**src/rtl/pipe_stage_elastic_pkg.sv**
```systemverilog
// Shared definitions for the elastic pipeline stage.
//   stage_state_e : occupancy encoding (EMPTY / ONE / TWO)
//   CORE_NOP      : canonical NOP instruction word (addi x0, x0, 0)
//   *_payload_t   : per-stage payload layouts and their widths
package pipe_stage_elastic_pkg;

  typedef enum logic [1:0] {
    EMPTY = 2'd0,
    ONE   = 2'd1,
    TWO   = 2'd2
  } stage_state_e;

  localparam logic [31:0] CORE_NOP = 32'h0000_0013;

  typedef struct packed {
    logic [31:0] pc;
    logic [31:0] instr;
  } dec_ex_payload_t;

  typedef struct packed {
    logic [31:0] pc;
    logic [31:0] alu_res;
    logic [4:0]  rd;
    logic        we;
  } ex_mem_payload_t;

  localparam int unsigned DEC_EX_W = $bits(dec_ex_payload_t);
  localparam int unsigned EX_MEM_W = $bits(ex_mem_payload_t);

endpackage

```
**src/rtl/pipe_skid_slot.sv**
```systemverilog
// Single payload + killed register used for both the main and skid slots.
// Ports:
//   clk, rst          : clock, async active-high reset
//   load              : capture d_data / d_killed
//   clear             : return to NOP_VALUE / not-killed (wins over load)
//   d_data, d_killed  : next payload and kill flag
//   q_data, q_killed  : held payload and kill flag
module pipe_skid_slot #(
  parameter int unsigned        DATA_W    = 32,
  parameter logic [DATA_W-1:0]  NOP_VALUE = '0
) (
  input  logic              clk,
  input  logic              rst,
  input  logic              load,
  input  logic              clear,
  input  logic [DATA_W-1:0] d_data,
  input  logic              d_killed,
  output logic [DATA_W-1:0] q_data,
  output logic              q_killed
);

  always_ff @(posedge clk or posedge rst) begin
    if (rst) begin
      q_data   <= NOP_VALUE;
      q_killed <= 1'b0;
    end else if (clear) begin
      q_data   <= NOP_VALUE;
      q_killed <= 1'b0;
    end else if (load) begin
      q_data   <= d_data;
      q_killed <= d_killed;
    end
  end

endmodule

```
**src/rtl/pipe_stage_elastic.sv**
```systemverilog
// Generic elastic pipeline stage: valid/ready handshake with a 2-entry skid
// buffer (main + skid), fully registered back-pressure, 1 beat/cycle.
// flush drops all held beats and the same-cycle input beat; in_kill turns
// the accepted beat into a NOP, keeping bits selected by KILL_KEEP_MASK.
// Optional: define PIPE_STAGE_PERF_EN to add stall_cnt / bubble_cnt.
// Ports:
//   clk, rst                       : clock, async active-high reset
//   in_valid, in_ready, in_data    : upstream handshake and payload
//   in_kill                        : kill the accepted beat
//   flush                          : synchronous flush
//   out_valid, out_ready, out_data : downstream handshake and payload
//   out_killed                     : presented beat was killed
//   stall_cnt, bubble_cnt          : saturating perf counters (optional)
module pipe_stage_elastic
  import pipe_stage_elastic_pkg::*;
#(
  parameter int unsigned        DATA_W         = 32,
  parameter logic [DATA_W-1:0]  NOP_VALUE      = '0,
  parameter logic [DATA_W-1:0]  KILL_KEEP_MASK = '0
) (
  input  logic              clk,
  input  logic              rst,
  input  logic              in_valid,
  output logic              in_ready,
  input  logic [DATA_W-1:0] in_data,
  input  logic              in_kill,
  input  logic              flush,
  output logic              out_valid,
  input  logic              out_ready,
  output logic [DATA_W-1:0] out_data,
  output logic              out_killed
`ifdef PIPE_STAGE_PERF_EN
  ,
  output logic [31:0]       stall_cnt,
  output logic [31:0]       bubble_cnt
`endif
);

  stage_state_e      state, state_nxt;
  logic              accept, drain;
  logic [DATA_W-1:0] beat_data;
  logic              main_load, main_clear, main_from_skid;
  logic              skid_load, skid_clear;
  logic [DATA_W-1:0] main_d_data, skid_q_data;
  logic              main_d_killed, skid_q_killed;

  // in_ready / out_valid come straight from the state register, so neither
  // has a combinational path from the handshake inputs.
  assign in_ready  = (state != TWO);
  assign out_valid = (state != EMPTY);
  assign accept    = in_valid & in_ready;
  assign drain     = out_valid & out_ready;

  assign beat_data = in_kill ? ((in_data & KILL_KEEP_MASK) | (NOP_VALUE & ~KILL_KEEP_MASK))
                             : in_data;

  always_ff @(posedge clk or posedge rst) begin
    if (rst) state <= EMPTY;
    else     state <= state_nxt;
  end

  always_comb begin
    state_nxt      = state;
    main_load      = 1'b0;
    main_clear     = 1'b0;
    main_from_skid = 1'b0;
    skid_load      = 1'b0;
    skid_clear     = 1'b0;
    if (flush) begin
      state_nxt  = EMPTY;
      main_clear = 1'b1;
      skid_clear = 1'b1;
    end else begin
      unique case (state)
        EMPTY: begin
          if (accept) begin
            state_nxt = ONE;
            main_load = 1'b1;
          end
        end
        ONE: begin
          if (accept && drain) begin
            main_load = 1'b1;
          end else if (drain) begin
            // Clearing main on the way to EMPTY keeps out_data at NOP_VALUE
            // without an output mux.
            state_nxt  = EMPTY;
            main_clear = 1'b1;
          end else if (accept) begin
            state_nxt = TWO;
            skid_load = 1'b1;
          end
        end
        TWO: begin
          if (drain) begin
            state_nxt      = ONE;
            main_load      = 1'b1;
            main_from_skid = 1'b1;
            skid_clear     = 1'b1;
          end
        end
        default: begin
          state_nxt  = EMPTY;
          main_clear = 1'b1;
          skid_clear = 1'b1;
        end
      endcase
    end
  end

  assign main_d_data   = main_from_skid ? skid_q_data   : beat_data;
  assign main_d_killed = main_from_skid ? skid_q_killed : in_kill;

  pipe_skid_slot #(
    .DATA_W    (DATA_W),
    .NOP_VALUE (NOP_VALUE)
  ) u_main (
    .clk      (clk),
    .rst      (rst),
    .load     (main_load),
    .clear    (main_clear),
    .d_data   (main_d_data),
    .d_killed (main_d_killed),
    .q_data   (out_data),
    .q_killed (out_killed)
  );

  pipe_skid_slot #(
    .DATA_W    (DATA_W),
    .NOP_VALUE (NOP_VALUE)
  ) u_skid (
    .clk      (clk),
    .rst      (rst),
    .load     (skid_load),
    .clear    (skid_clear),
    .d_data   (beat_data),
    .d_killed (in_kill),
    .q_data   (skid_q_data),
    .q_killed (skid_q_killed)
  );

`ifdef PIPE_STAGE_PERF_EN
  always_ff @(posedge clk or posedge rst) begin
    if (rst) begin
      stall_cnt  <= '0;
      bubble_cnt <= '0;
    end else begin
      if (out_valid && !out_ready && (stall_cnt != '1))
        stall_cnt <= stall_cnt + 32'd1;
      // out_killed is cleared whenever the stage is empty.
      if ((!out_valid || out_killed) && (bubble_cnt != '1))
        bubble_cnt <= bubble_cnt + 32'd1;
    end
  end
`endif

endmodule

```
**config.mk**
```make
export PLATFORM = asap7
export DESIGN_NAME = pipe_stage_elastic
export DESIGN_NICKNAME = d
export VERILOG_FILES = /design/src/rtl/pipe_stage_elastic_pkg.sv /design/src/rtl/pipe_skid_slot.sv /design/src/rtl/pipe_stage_elastic.sv
export SDC_FILE = /design/constraint.sdc
export NUM_CORES = 1
export LEC_CHECK = 0
export BUFFER_PORTS_ARGS = -buffer_cell BUFx4_ASAP7_75t_R
export CORE_MARGIN = 2
export CORE_UTILIZATION = 40
export CORNER = BC
export DETAILED_ROUTE_END_ITERATION = 12
export SETUP_SLACK_MARGIN = 10.0
export SYNTH_ARGS = -nofsm -noshare
export SYNTH_HDL_FRONTEND = slang
export SYNTH_HIERARCHICAL = 1
export SYNTH_MINIMUM_KEEP_SIZE = 0
export SYNTH_SLANG_ARGS = --single-unit
```
**constraint.sdc**
```tcl
# times in ps, capacitances in fF
create_clock -name clk -period 177 [get_ports clk]
set_input_delay 0 -clock clk [delete_from_list [all_inputs] [get_ports clk]]
set_output_delay 0 -clock clk [all_outputs]
set_load 1 [all_outputs]
```
==> summary.txt, run 1 <==
Synthesis
  • Cells after synthesis: 492
  • Synthesized cell area: 63.1 sq um
  • Largest area contributor in the netlist: DFFASRHQNx1
  • Sequential area share after synthesis: 40.8%
  • Warnings, synthesis: 34
  • Distinct cell type count after synthesis: 20
  • Mapped Avg Cell Area: 0.128 sq um
  • Leading post-synthesis cells by cell area: DFFASRHQNx1 41%, AOI21x1 12%, NAND2x1 9.7%
  • Seq cells post-synth: between 60 and 70
  • Synth top area share: 40.8%

Layout
  • # fillers: 799
  • Antenna Cells: 0
  • Multi-input logic area: about 33 sq um
  • Share of cells above drive strength 1: 58.0%
  • Final core occ: 61.1%
  • Nets: 799
  • Seq. cell area: about 26 sq um
  • Commonest non-fill, non-tap cells in the layout: 80 x BUFx4, 80 x BUFx2, 73 x INVx1
  • Area growth syn-to-layout: 46.7%

Timing
  • Setup Viol. Count Final: 66
  • Relative slew slack: between 70% and 80%
  • Worst-Margin Slew: 87.1 ps
  • Slew Limit Fails: 0
  • Final hold slack: roughly 3.3 ps
  • Fin crit share: 110%
  • RSZ-0062 raised after global routing: yes
  • Worst clock skew: roughly 2.4 ps
  • Final worst setup slack: -17.1 ps
  • F_max: around 5 GHz
  • Final hold violation count: 0
  • Tmin final: 194 ps

CTS
  • CTS tree: done
  • Clk sink count: between 60 and 70
  • CTS root buffer: BUFx4
  • Latest clock arrival within the worst-skew pair: between 40 and 50 ps
  • H-tree levels: 3
  • TritonCTS Buffers: 9
  • Max Root-Sink Buffers: 2
  • Reg clk slew, reported paths: 16 ps

Worst setup path
  • Req. time, crit path: 217 ps
  • Worst reg2reg startpoint: state[1]
  • Worst Setup SP: state[1]
  • Reg2Reg Depth: 7
  • End of the critical path: u_main/q_data[6]
  • Worst path arrival time: 234 ps
  • Highest fanout seen on the critical path: 10
  • Setup crit start kind: flop
  • Flop2flop setup slack: -17 ps
  • Reg2reg end: u_main/q_data[6]
  • CP Class: flop to flop
  • Critical Path End Type: flop

Job
  • Max Cap Viol: 0

Floorplan
  • Core Footprint: 152 sq um
  • Die height: 16.6 microns
  • I/O Pins: 73
  • Width of the die: ~17 microns
  • Starting Density: 41.6%
  • Die ar.: 274 sq um
  • FP Rows: 45

Outcome
  • Status: finished, violations left
  • Failing checks: setup timing

Global routing
  • Largest net degree at the start of global routing: 34
  • First-pass GRT wire length: 2.32 mm
  • Total grt overflow: 0
  • Total GRT Usage: under 10%
  • Vias in the first global route: ~4600

Detailed routing
  • Detailed-route via count: 4938
  • M4 WL: 124 microns
  • M2 wire length: 587 microns
  • DRT Pass-1 Iters: 4
  • DR DRC count: 0
  • Via density: 5.78
  • WL/cell: 1.74 microns
  • Post-Route WL: 1.49 mm
  • ANT nets after route: 0
  • Starting DRT DRC Count: 90
  • M3 routed WL: 730 microns

Power
  • VDD IR max: 5.52 mV
  • Pwr/cell area: 12900 mW/mm^2
  • Leakage power: 59.8 nW

Placed design
  • Gpl congestion: 0.523
  • DP Wirelength: 918 microns
  • Port-buffer cells: 72

Hold path
  • Worst hold path type: input port to flop
metrics by stage:
stage          std cells  TNS, ps  power, mW  cell area (sq um)  worst slack, ps
2_1_floorplan        557     -363      0.564               67.6            -16.1
3_3_place_gp         718     -412      0.635               77.3            -13.4
3_5_place_dp         718     -486      0.636               77.3            -16.0
4_1_cts              833     -580       1.17               89.6            -14.9
5_1_grt              855    -1048       1.24               92.6            -22.6
6_report             855     -779       1.20               92.6            -17.1
worst max-delay path: stages, from the launching register on:
cell	delay (ps)
DFFASRHQNx1	52
BUFx3	21
OR4x2	38
BUFx6f	20
AND2x2	17
AO21x2	18
NAND2x1	10
AOI21x1	8
flip-flops by register name, summed over array words and instances (netlist names):
register,cells
u_skid/q_killed,1
state,2
u_skid/q_data,32
u_main/q_killed,1
u_main/q_data,32
layer usage:
layer / track usage [%] / vias to the layer above / part of all wire, %
M3: 13.0 / 221 / 49
M7: 0 / - / 0
M1: - / 1957 / -
M4: 2.36 / 55 / 8.3
M2: 14.1 / 2705 / 39
M5: 1.97 / 0 / 3.3
M6: 0 / 0 / 0
synthesized netlist by cell type, drive strengths merged:
master,instances
AND2,68
AND4,3
AO21,36
AO22,1
AO221,1
AOI21,66
AOI211,1
BUF,32
DFFASRHQN,68
INV,75
NAND2,70
OAI21,1
OR2,66
OR4,1
TIEHI,3
report_power, final:
group	total (mW)	internal [mW]	switching (mW)
sequential	0.353	0.344	0.00887
combinational	0.376	0.208	0.168
clock	0.467	0.261	0.205
total	1.20	0.814	0.382
final cells by class:
type                    count  area share, %
clock buffers              15           2.03
inverters                  75           3.61
flip-flops and latches     68           27.8
tie cells                  68           3.21
well taps                  90           2.83
repair buffers            224           25.1
multi-input cells         315           35.4
cell families after synthesis:
| kind of cell | after synthesis | synth area share, % |
|---|---|---|
| buffers and inverters | 107 | 11.2 |
| and+or+nand+nor | 208 | 29.0 |
| AOI/OAI and AO/OA | 106 | 18.8 |
| other | 3 | 0.208 |
| DFF | 68 | 40.8 |
how the worst min path moves through the flow:
stage,from,to,slack [ps],cells past startpoint
floorplan,rst,state[0],-13,1
global placement,rst,state[0],9,2
detailed placement,rst,state[0],9,2
CTS,out_ready,state[1],0.9,5
global route,out_ready,state[1],1,5
finish,out_ready,state[1],3,5
repair_timing:
| action | in CTS | in global routing |
|---|---|---|
| setup buffers | 10 | 19 |
| hold endpoints to repair | 104 | 0 |
| hold buffers | 78 | 0 |
| setup endpoints to repair | 66 | 67 |
| resized for setup | 45 | 30 |
| cloned | 12 | 6 |
| pin swaps | 19 | 47 |
Note: power is estimated with default switching activity, not from simulation.
==> inputs of run 2 (changes only) <==
- BUFFER_PORTS_ARGS: -buffer_cell BUFx4_ASAP7_75t_R -> not set
- DONT_BUFFER_PORTS: not set -> 1
==> run 2 against run 1 <==
- the run ends with hold timing, setup timing unresolved
- clock skew grew 0.12 ps
- final area shrank 9.3%
- clock power shrank 11%
- critical path type unchanged
==> summary.txt, run 2 (synthesized netlist as in run 1, its figures left out) <==
Detailed routing
  • M4 WL: between 100 and 150 microns
  • DRT Pass-1 Iters: 4
  • Detailed-route via count: between 4000 and 5000
  • Starting DRT DRC Count: 37
  • DR DRC count: 0
  • M3 routed WL: 706 microns
  • Top sig layer: M5
  • WL/cell: around 1.8 microns
  • Post-Route WL: between 1 and 1.5 mm
  • ANT nets after route: 0
  • Via density: 5.89
  • M2 wire length: 556 microns

Power
  • VDD IR max: 3.70 mV
  • Pwr Total: 1.07 mW
  • Pwr/cell area: 12800 mW/mm^2
  • Leakage power: 50.7 nW

Worst setup path
  • Req. time, crit path: 209 ps
  • Reg2reg end: u_main/q_data[16]
  • Most used cell, CP: AND2x4
  • Worst path arrival time: 226 ps
  • Worst path max stage delay: 52 ps
  • Reg2Reg Depth: 7
  • Worst path cell trace: AND2x4 > AO21x1 > AO22x2 > AND2x4 > BUFx6f > OR2x2 > AOI21x1
  • Worst Setup SP: state[1]
  • Worst reg2reg startpoint: state[1]
  • Critical Path End Type: flop
  • Highest fanout seen on the critical path: 11
  • CP max-delay cell: DFFASRHQNx1
  • Setup crit start kind: flop
  • Flop2flop setup slack: -18 ps
  • CP Class: flop to flop

Timing
  • Final hold violation count: 35
  • Final hold slack: -53.6 ps
  • F_max: just over 5 GHz
  • Fin Setup TNS: -619 ps
  • RSZ-0062 raised after global routing: yes
  • Tmin final: 195 ps
  • Worst clock skew: approximately 2.5 ps
  • Final worst setup slack: -17.8 ps
  • Fin crit share: 110%
  • Slew Limit Fails: 0
  • Relative slew slack: 72.0%
  • Worst-Margin Slew: 89.7 ps
  • Setup Viol. Count Final: 66

Layout
  • Antenna Cells: 0
  • Commonest non-fill, non-tap cells in the layout: 114 x BUFx2, 73 x INVx1, 68 x DFFASRHQNx1, 68 x TIEHIx1
  • Share of cells above drive strength 1: between 50% and 60%
  • Finished Layout Cells: 793
  • Most common cell after layout, fill and taps aside: BUFx2
  • Regs by FF count: u_main/q_data x32, u_skid/q_data x32, state x2
  • Nets: 737
  • Area growth syn-to-layout: 33.1%

CTS
  • CTS root buffer: BUFx4
  • Clk sink count: 68
  • Latest clock arrival within the worst-skew pair: 46 ps
  • Hold_buf cts: 111
  • TritonCTS Buffers: 9
  • Reg clk slew, reported paths: approximately 15 ps
  • CTS tree: done
  • H-tree levels: 3
  • Max Root-Sink Buffers: 2

Placed design
  • DP Wirelength: 924 microns
  • Worst slack, placed: -16.8 ps
  • Port-buffer cells: 0
  • Dpl cells: 648
  • Gpl congestion: 0.538

Outcome
  • Failing checks: hold timing, setup timing
  • Status: finished, violations left

Floorplan
  • FP Rows: 45
  • Starting Density: 41.6%
  • Core Footprint: 152 sq um
  • I/O Pins: 73
  • Die ar.: 274 sq um
  • Die height: about 17 microns
  • Width of the die: 16.6 microns

Global routing
  • Total GRT Usage: 6.43%
  • First-pass GRT wire length: 2.31 mm
  • Largest net degree at the start of global routing: 34
  • Total grt overflow: 0
  • Vias in the first global route: 4633

Hold path
  • Hold Path Cell Cnt: 1
  • Worst hold path type: input port to flop
  • Min-Delay Endpoint: state[1]
  • Hold wc startpoint: flush

Job
  • Max Cap Viol: 0
-- run 2: cell types whose count changed in the layout (fill, tap and decap cells not counted), moves of 3 or more --
cell	previous run	this run
BUFx6f	25	22
BUFx3	36	18
AND2x4	9	3
BUFx2	80	114
AND2x2	59	65
BUFx4	80	10
-- run 2: critical path: cells and delay by family (launching register included) --
kind                   cells  cell delay [ps]
AND/OR/NAND/NOR            3               59
AO/OA/AOI/OAI              3               46
buffers and inverters      1               21
flip-flops                 1               52
-- run 2: area by class of cell --
type | instances | area, sq um
well taps | 90 | 2.62
multi-input cells | 314 | 32.2
clock buffers | 14 | 1.55
tie cells | 68 | 2.97
flip-flops and latches | 68 | 25.8
inverters | 75 | 3.34
repair buffers | 163 | 15.4
clock inverters | 1 | 0.0729
fillers | 822 | 67.6
-- run 2: how the worst max path moves through the flow --
stage | end | slack (ps) | cells after the start
global placement | u_main/q_data[5] | -14 | 7
finish | u_main/q_data[16] | -18 | 7
detailed placement | u_main/q_data[5] | -17 | 7
floorplan | u_main/q_data[10] | -16 | 9
CTS | u_main/q_data[16] | -15 | 7
global route | u_main/q_data[25] | -21 | 7
-- run 2: timing repair --
| item | in CTS | in global routing |
|---|---|---|
| cloned | 12 | 1 |
| setup endpoints to repair | 66 | 66 |
| hold endpoints to repair | 136 | 35 |
| pin swaps | 8 | 15 |
| gates resized for setup | 42 | 4 |
| setup buffers | 7 | 0 |
-- run 2: report_power, final --
group / switching, mW / total, mW / internal [mW]
sequential: 0.00877 / 0.353 / 0.344
combinational: 0.155 / 0.307 / 0.152
clock: 0.206 / 0.415 / 0.209
-- run 2: stage by stage --
stage / utilization (%) / area [sq um]
finish: 55.4 / 84.0
global route: 55.4 / 84.0
CTS: 55.3 / 83.8
detailed placement: 46.3 / 70.1
global placement: 46.3 / 70.1
floorplan: - / 67.6
-- run 2: routing by layer --
| layer | GRT usage, % | up-vias |
|---|---|---|
| M7 | 0 | - |
| M6 | 0 | 0 |
| M5 | 2.14 | 0 |
| M4 | 2.20 | 50 |
| M3 | 13.3 | 220 |
| M2 | 13.6 | 2566 |
| M1 | - | 1832 |
==> inputs of run 3 (changes only) <==
- CORE_ASPECT_RATIO: not set -> 1.4
- CORE_MARGIN: 2 -> 1.5
==> run 3 against run 2 <==
- fmax grew 1.8%
- critical endpoint is now u_main/q_data[1]
- global-route usage rose by 0.29 points
- the run still ends with hold timing, setup timing unresolved
- sequential share of layout area is 0.79 points lower
- combinational power rose by 6%
- first-iteration DRC count increased by 65%
- clock skew up 0.57 ps
- highest routed layer unchanged
- core utilization is 0.46 points higher
- wire length fell by 2.3%
- clock-buffer cell count decreased by 2
- register-to-register slack better by 3 ps
- largest cell class unchanged
- total power is 6.3% higher
- sequential power hardly changed
==> summary.txt, run 3 (synthesized netlist as in run 1, its figures left out) <==
Outcome
  • Status: finished, violations left
  • Failing checks: hold timing, setup timing

Worst setup path
  • Req. time, crit path: 210 ps
  • Highest fanout seen on the critical path: 8
  • Worst path arrival time: ~220 ps
  • Flop2flop setup slack: -14 ps
  • Setup crit start kind: flop
  • Critical Path End Type: flop
  • CP Class: flop to flop

Timing
  • Final hold slack: -42.6 ps
  • Fin Setup TNS: -377 ps
  • Setup Viol. Count Final: 33
  • Relative slew slack: around three quarters
  • F_max: 5.22 GHz
  • Tmin final: between 150 and 200 ps
  • Worst-Margin Slew: 85.7 ps
  • RSZ-0062 raised after global routing: yes
  • Fin crit share: 108%
  • Slew Limit Fails: 0
  • Worst clock skew: 3.12 ps
  • Final worst setup slack: -14.4 ps
  • Final hold violation count: 35

CTS
  • Latest clock arrival within the worst-skew pair: 46 ps
  • TritonCTS Buffers: 9
  • CTS root buffer: BUFx4
  • Clk sink count: 68
  • CTS tree: done
  • Reg clk slew, reported paths: 16 ps
  • H-tree levels: 3
  • Max Root-Sink Buffers: 2

Layout
  • Area growth syn-to-layout: 36.6%
  • Share of cells above drive strength 1: between 50 and 60%
  • # fillers: 849
  • Antenna Cells: 0
  • Final Instance Area: ~86 sq um
  • Nets: 752
  • Most common cell after layout, fill and taps aside: BUFx2
  • Regs by FF count: u_main/q_data x32, u_skid/q_data x32, state x2
  • Commonest non-fill, non-tap cells in the layout: 114 x BUFx2, 73 x INVx1, 68 x DFFASRHQNx1, 68 x TIEHIx1

Detailed routing
  • WL/cell: 1.70 microns
  • ANT nets after route: 0
  • Post-Route WL: 1.40 mm
  • DRT Pass-1 Iters: 4
  • Starting DRT DRC Count: 61
  • DR DRC count: 0
  • Detailed-route via count: 4661
  • Via density: around 5.6

Hold path
  • Worst hold path type: input port to flop

Global routing
  • Largest net degree at the start of global routing: 34
  • Total grt overflow: 0
  • Total GRT Usage: 6.72%
  • Vias in the first global route: 4510
  • First-pass GRT wire length: between 2 and 2.5 mm

Floorplan
  • Width of the die: 13.6 microns
  • I/O Pins: 73
  • Die ar.: 243 sq um
  • Core Footprint: ~150 sq um
  • Die height: 17.9 microns
  • Starting Density: 40.9%
  • FP Rows: between 50 and 60

Job
  • Max Cap Viol: 0

Power
  • VDD IR max: 4.71 mV
  • Leakage power: between 50 and 60 nW
  • Pwr/cell area: ~13000 mW/mm^2

Placed design
  • DP Wirelength: 906 microns
  • Gpl congestion: 0.512
  • Port-buffer cells: 0
  • Placed Area: 70.4 sq um
-- run 3: cell count changes in the layout (fill, tap and decap cells not counted), sizes merged --
cell | previous run | this run
INV | 76 | 79
BUF | 177 | 190
-- run 3: per-stage QoR --
step	power [mW]	worst slack, ps	hold slack, ps	util [%]	instances
final	1.14	-14.4	-42.6	55.9	827
after global placement	0.585	-9.43	-11.0	45.6	669
after global routing	1.18	-19.1	-45.7	55.9	827
after CTS	1.10	-10.8	-43.9	52.6	799
after floorplan	0.564	-16.1	-13.1	-	557
after detailed placement	0.586	-11.6	-10.3	45.6	669
-- run 3: timing repair --
item | in CTS | in global routing
setup buffers | 1 | 16
endpoints found under the setup margin | 44 | 64
gates cloned | 1 | 10
pin swaps | 5 | 29
endpoints found under the hold margin | 136 | 37
resized for setup | 12 | 50
hold buffers | 112 | 2
-- run 3: report_power, final --
| group | switching [mW] | internal, mW | leakage, nW | total, mW |
|---|---|---|---|---|
| Sequential | 0.00840 | 0.344 | 6.84 | 0.352 |
| Clock | 0.228 | 0.236 | 1.54 | 0.464 |
| Combinational | 0.158 | 0.168 | 43.9 | 0.326 |
-- run 3: path summary, 6_finish.rpt --
| kind | endpoint | startpoint | cells after the start |
|---|---|---|---|
| max | u_main/q_data[1] | state[1] | 7 |
| min | state[1] | flush | 2 |
| max reg2reg | u_main/q_data[1] | state[1] | 7 |
| min reg2reg | u_main/q_data[13] | u_main/q_data[13] | 2 |
| max in group asynchronous | u_main/q_data[7] | rst | 5 |
| min in group asynchronous | u_main/q_data[31] | rst | 5 |
-- run 3: layer usage --
layer,routed length (microns),up-vias,track usage [%]
M1,-,1863,-
M2,514,2572,14.1
M3,747,179,14.4
M4,97,47,2.07
M5,45,0,2.11
M6,0,0,0
M7,0,-,0
-- run 3: final cells by class --
| cell class | instances | area [sq um] | area share (%) |
|---|---|---|---|
| clock buffer | 12 | 1.56 | 1.81 |
| clock inverter | 4 | 0.335 | 0.389 |
| inverter | 75 | 3.34 | 3.87 |
| multi-input combinational | 314 | 31.9 | 37.0 |
| sequential | 68 | 25.8 | 29.9 |
| tap | 108 | 3.15 | 3.65 |
| tie | 68 | 2.97 | 3.45 |
| timing repair buffer | 178 | 17.2 | 19.9 |
-- run 3: worst max-delay path: stages (launching register included) --
cell and delay [ps]:
DFFASRHQNx1 49, AND2x4 20, AO21x1 18, AO22x2 20
AND2x6 23, BUFx6f 19, OR2x2 18, AOI21x1 8
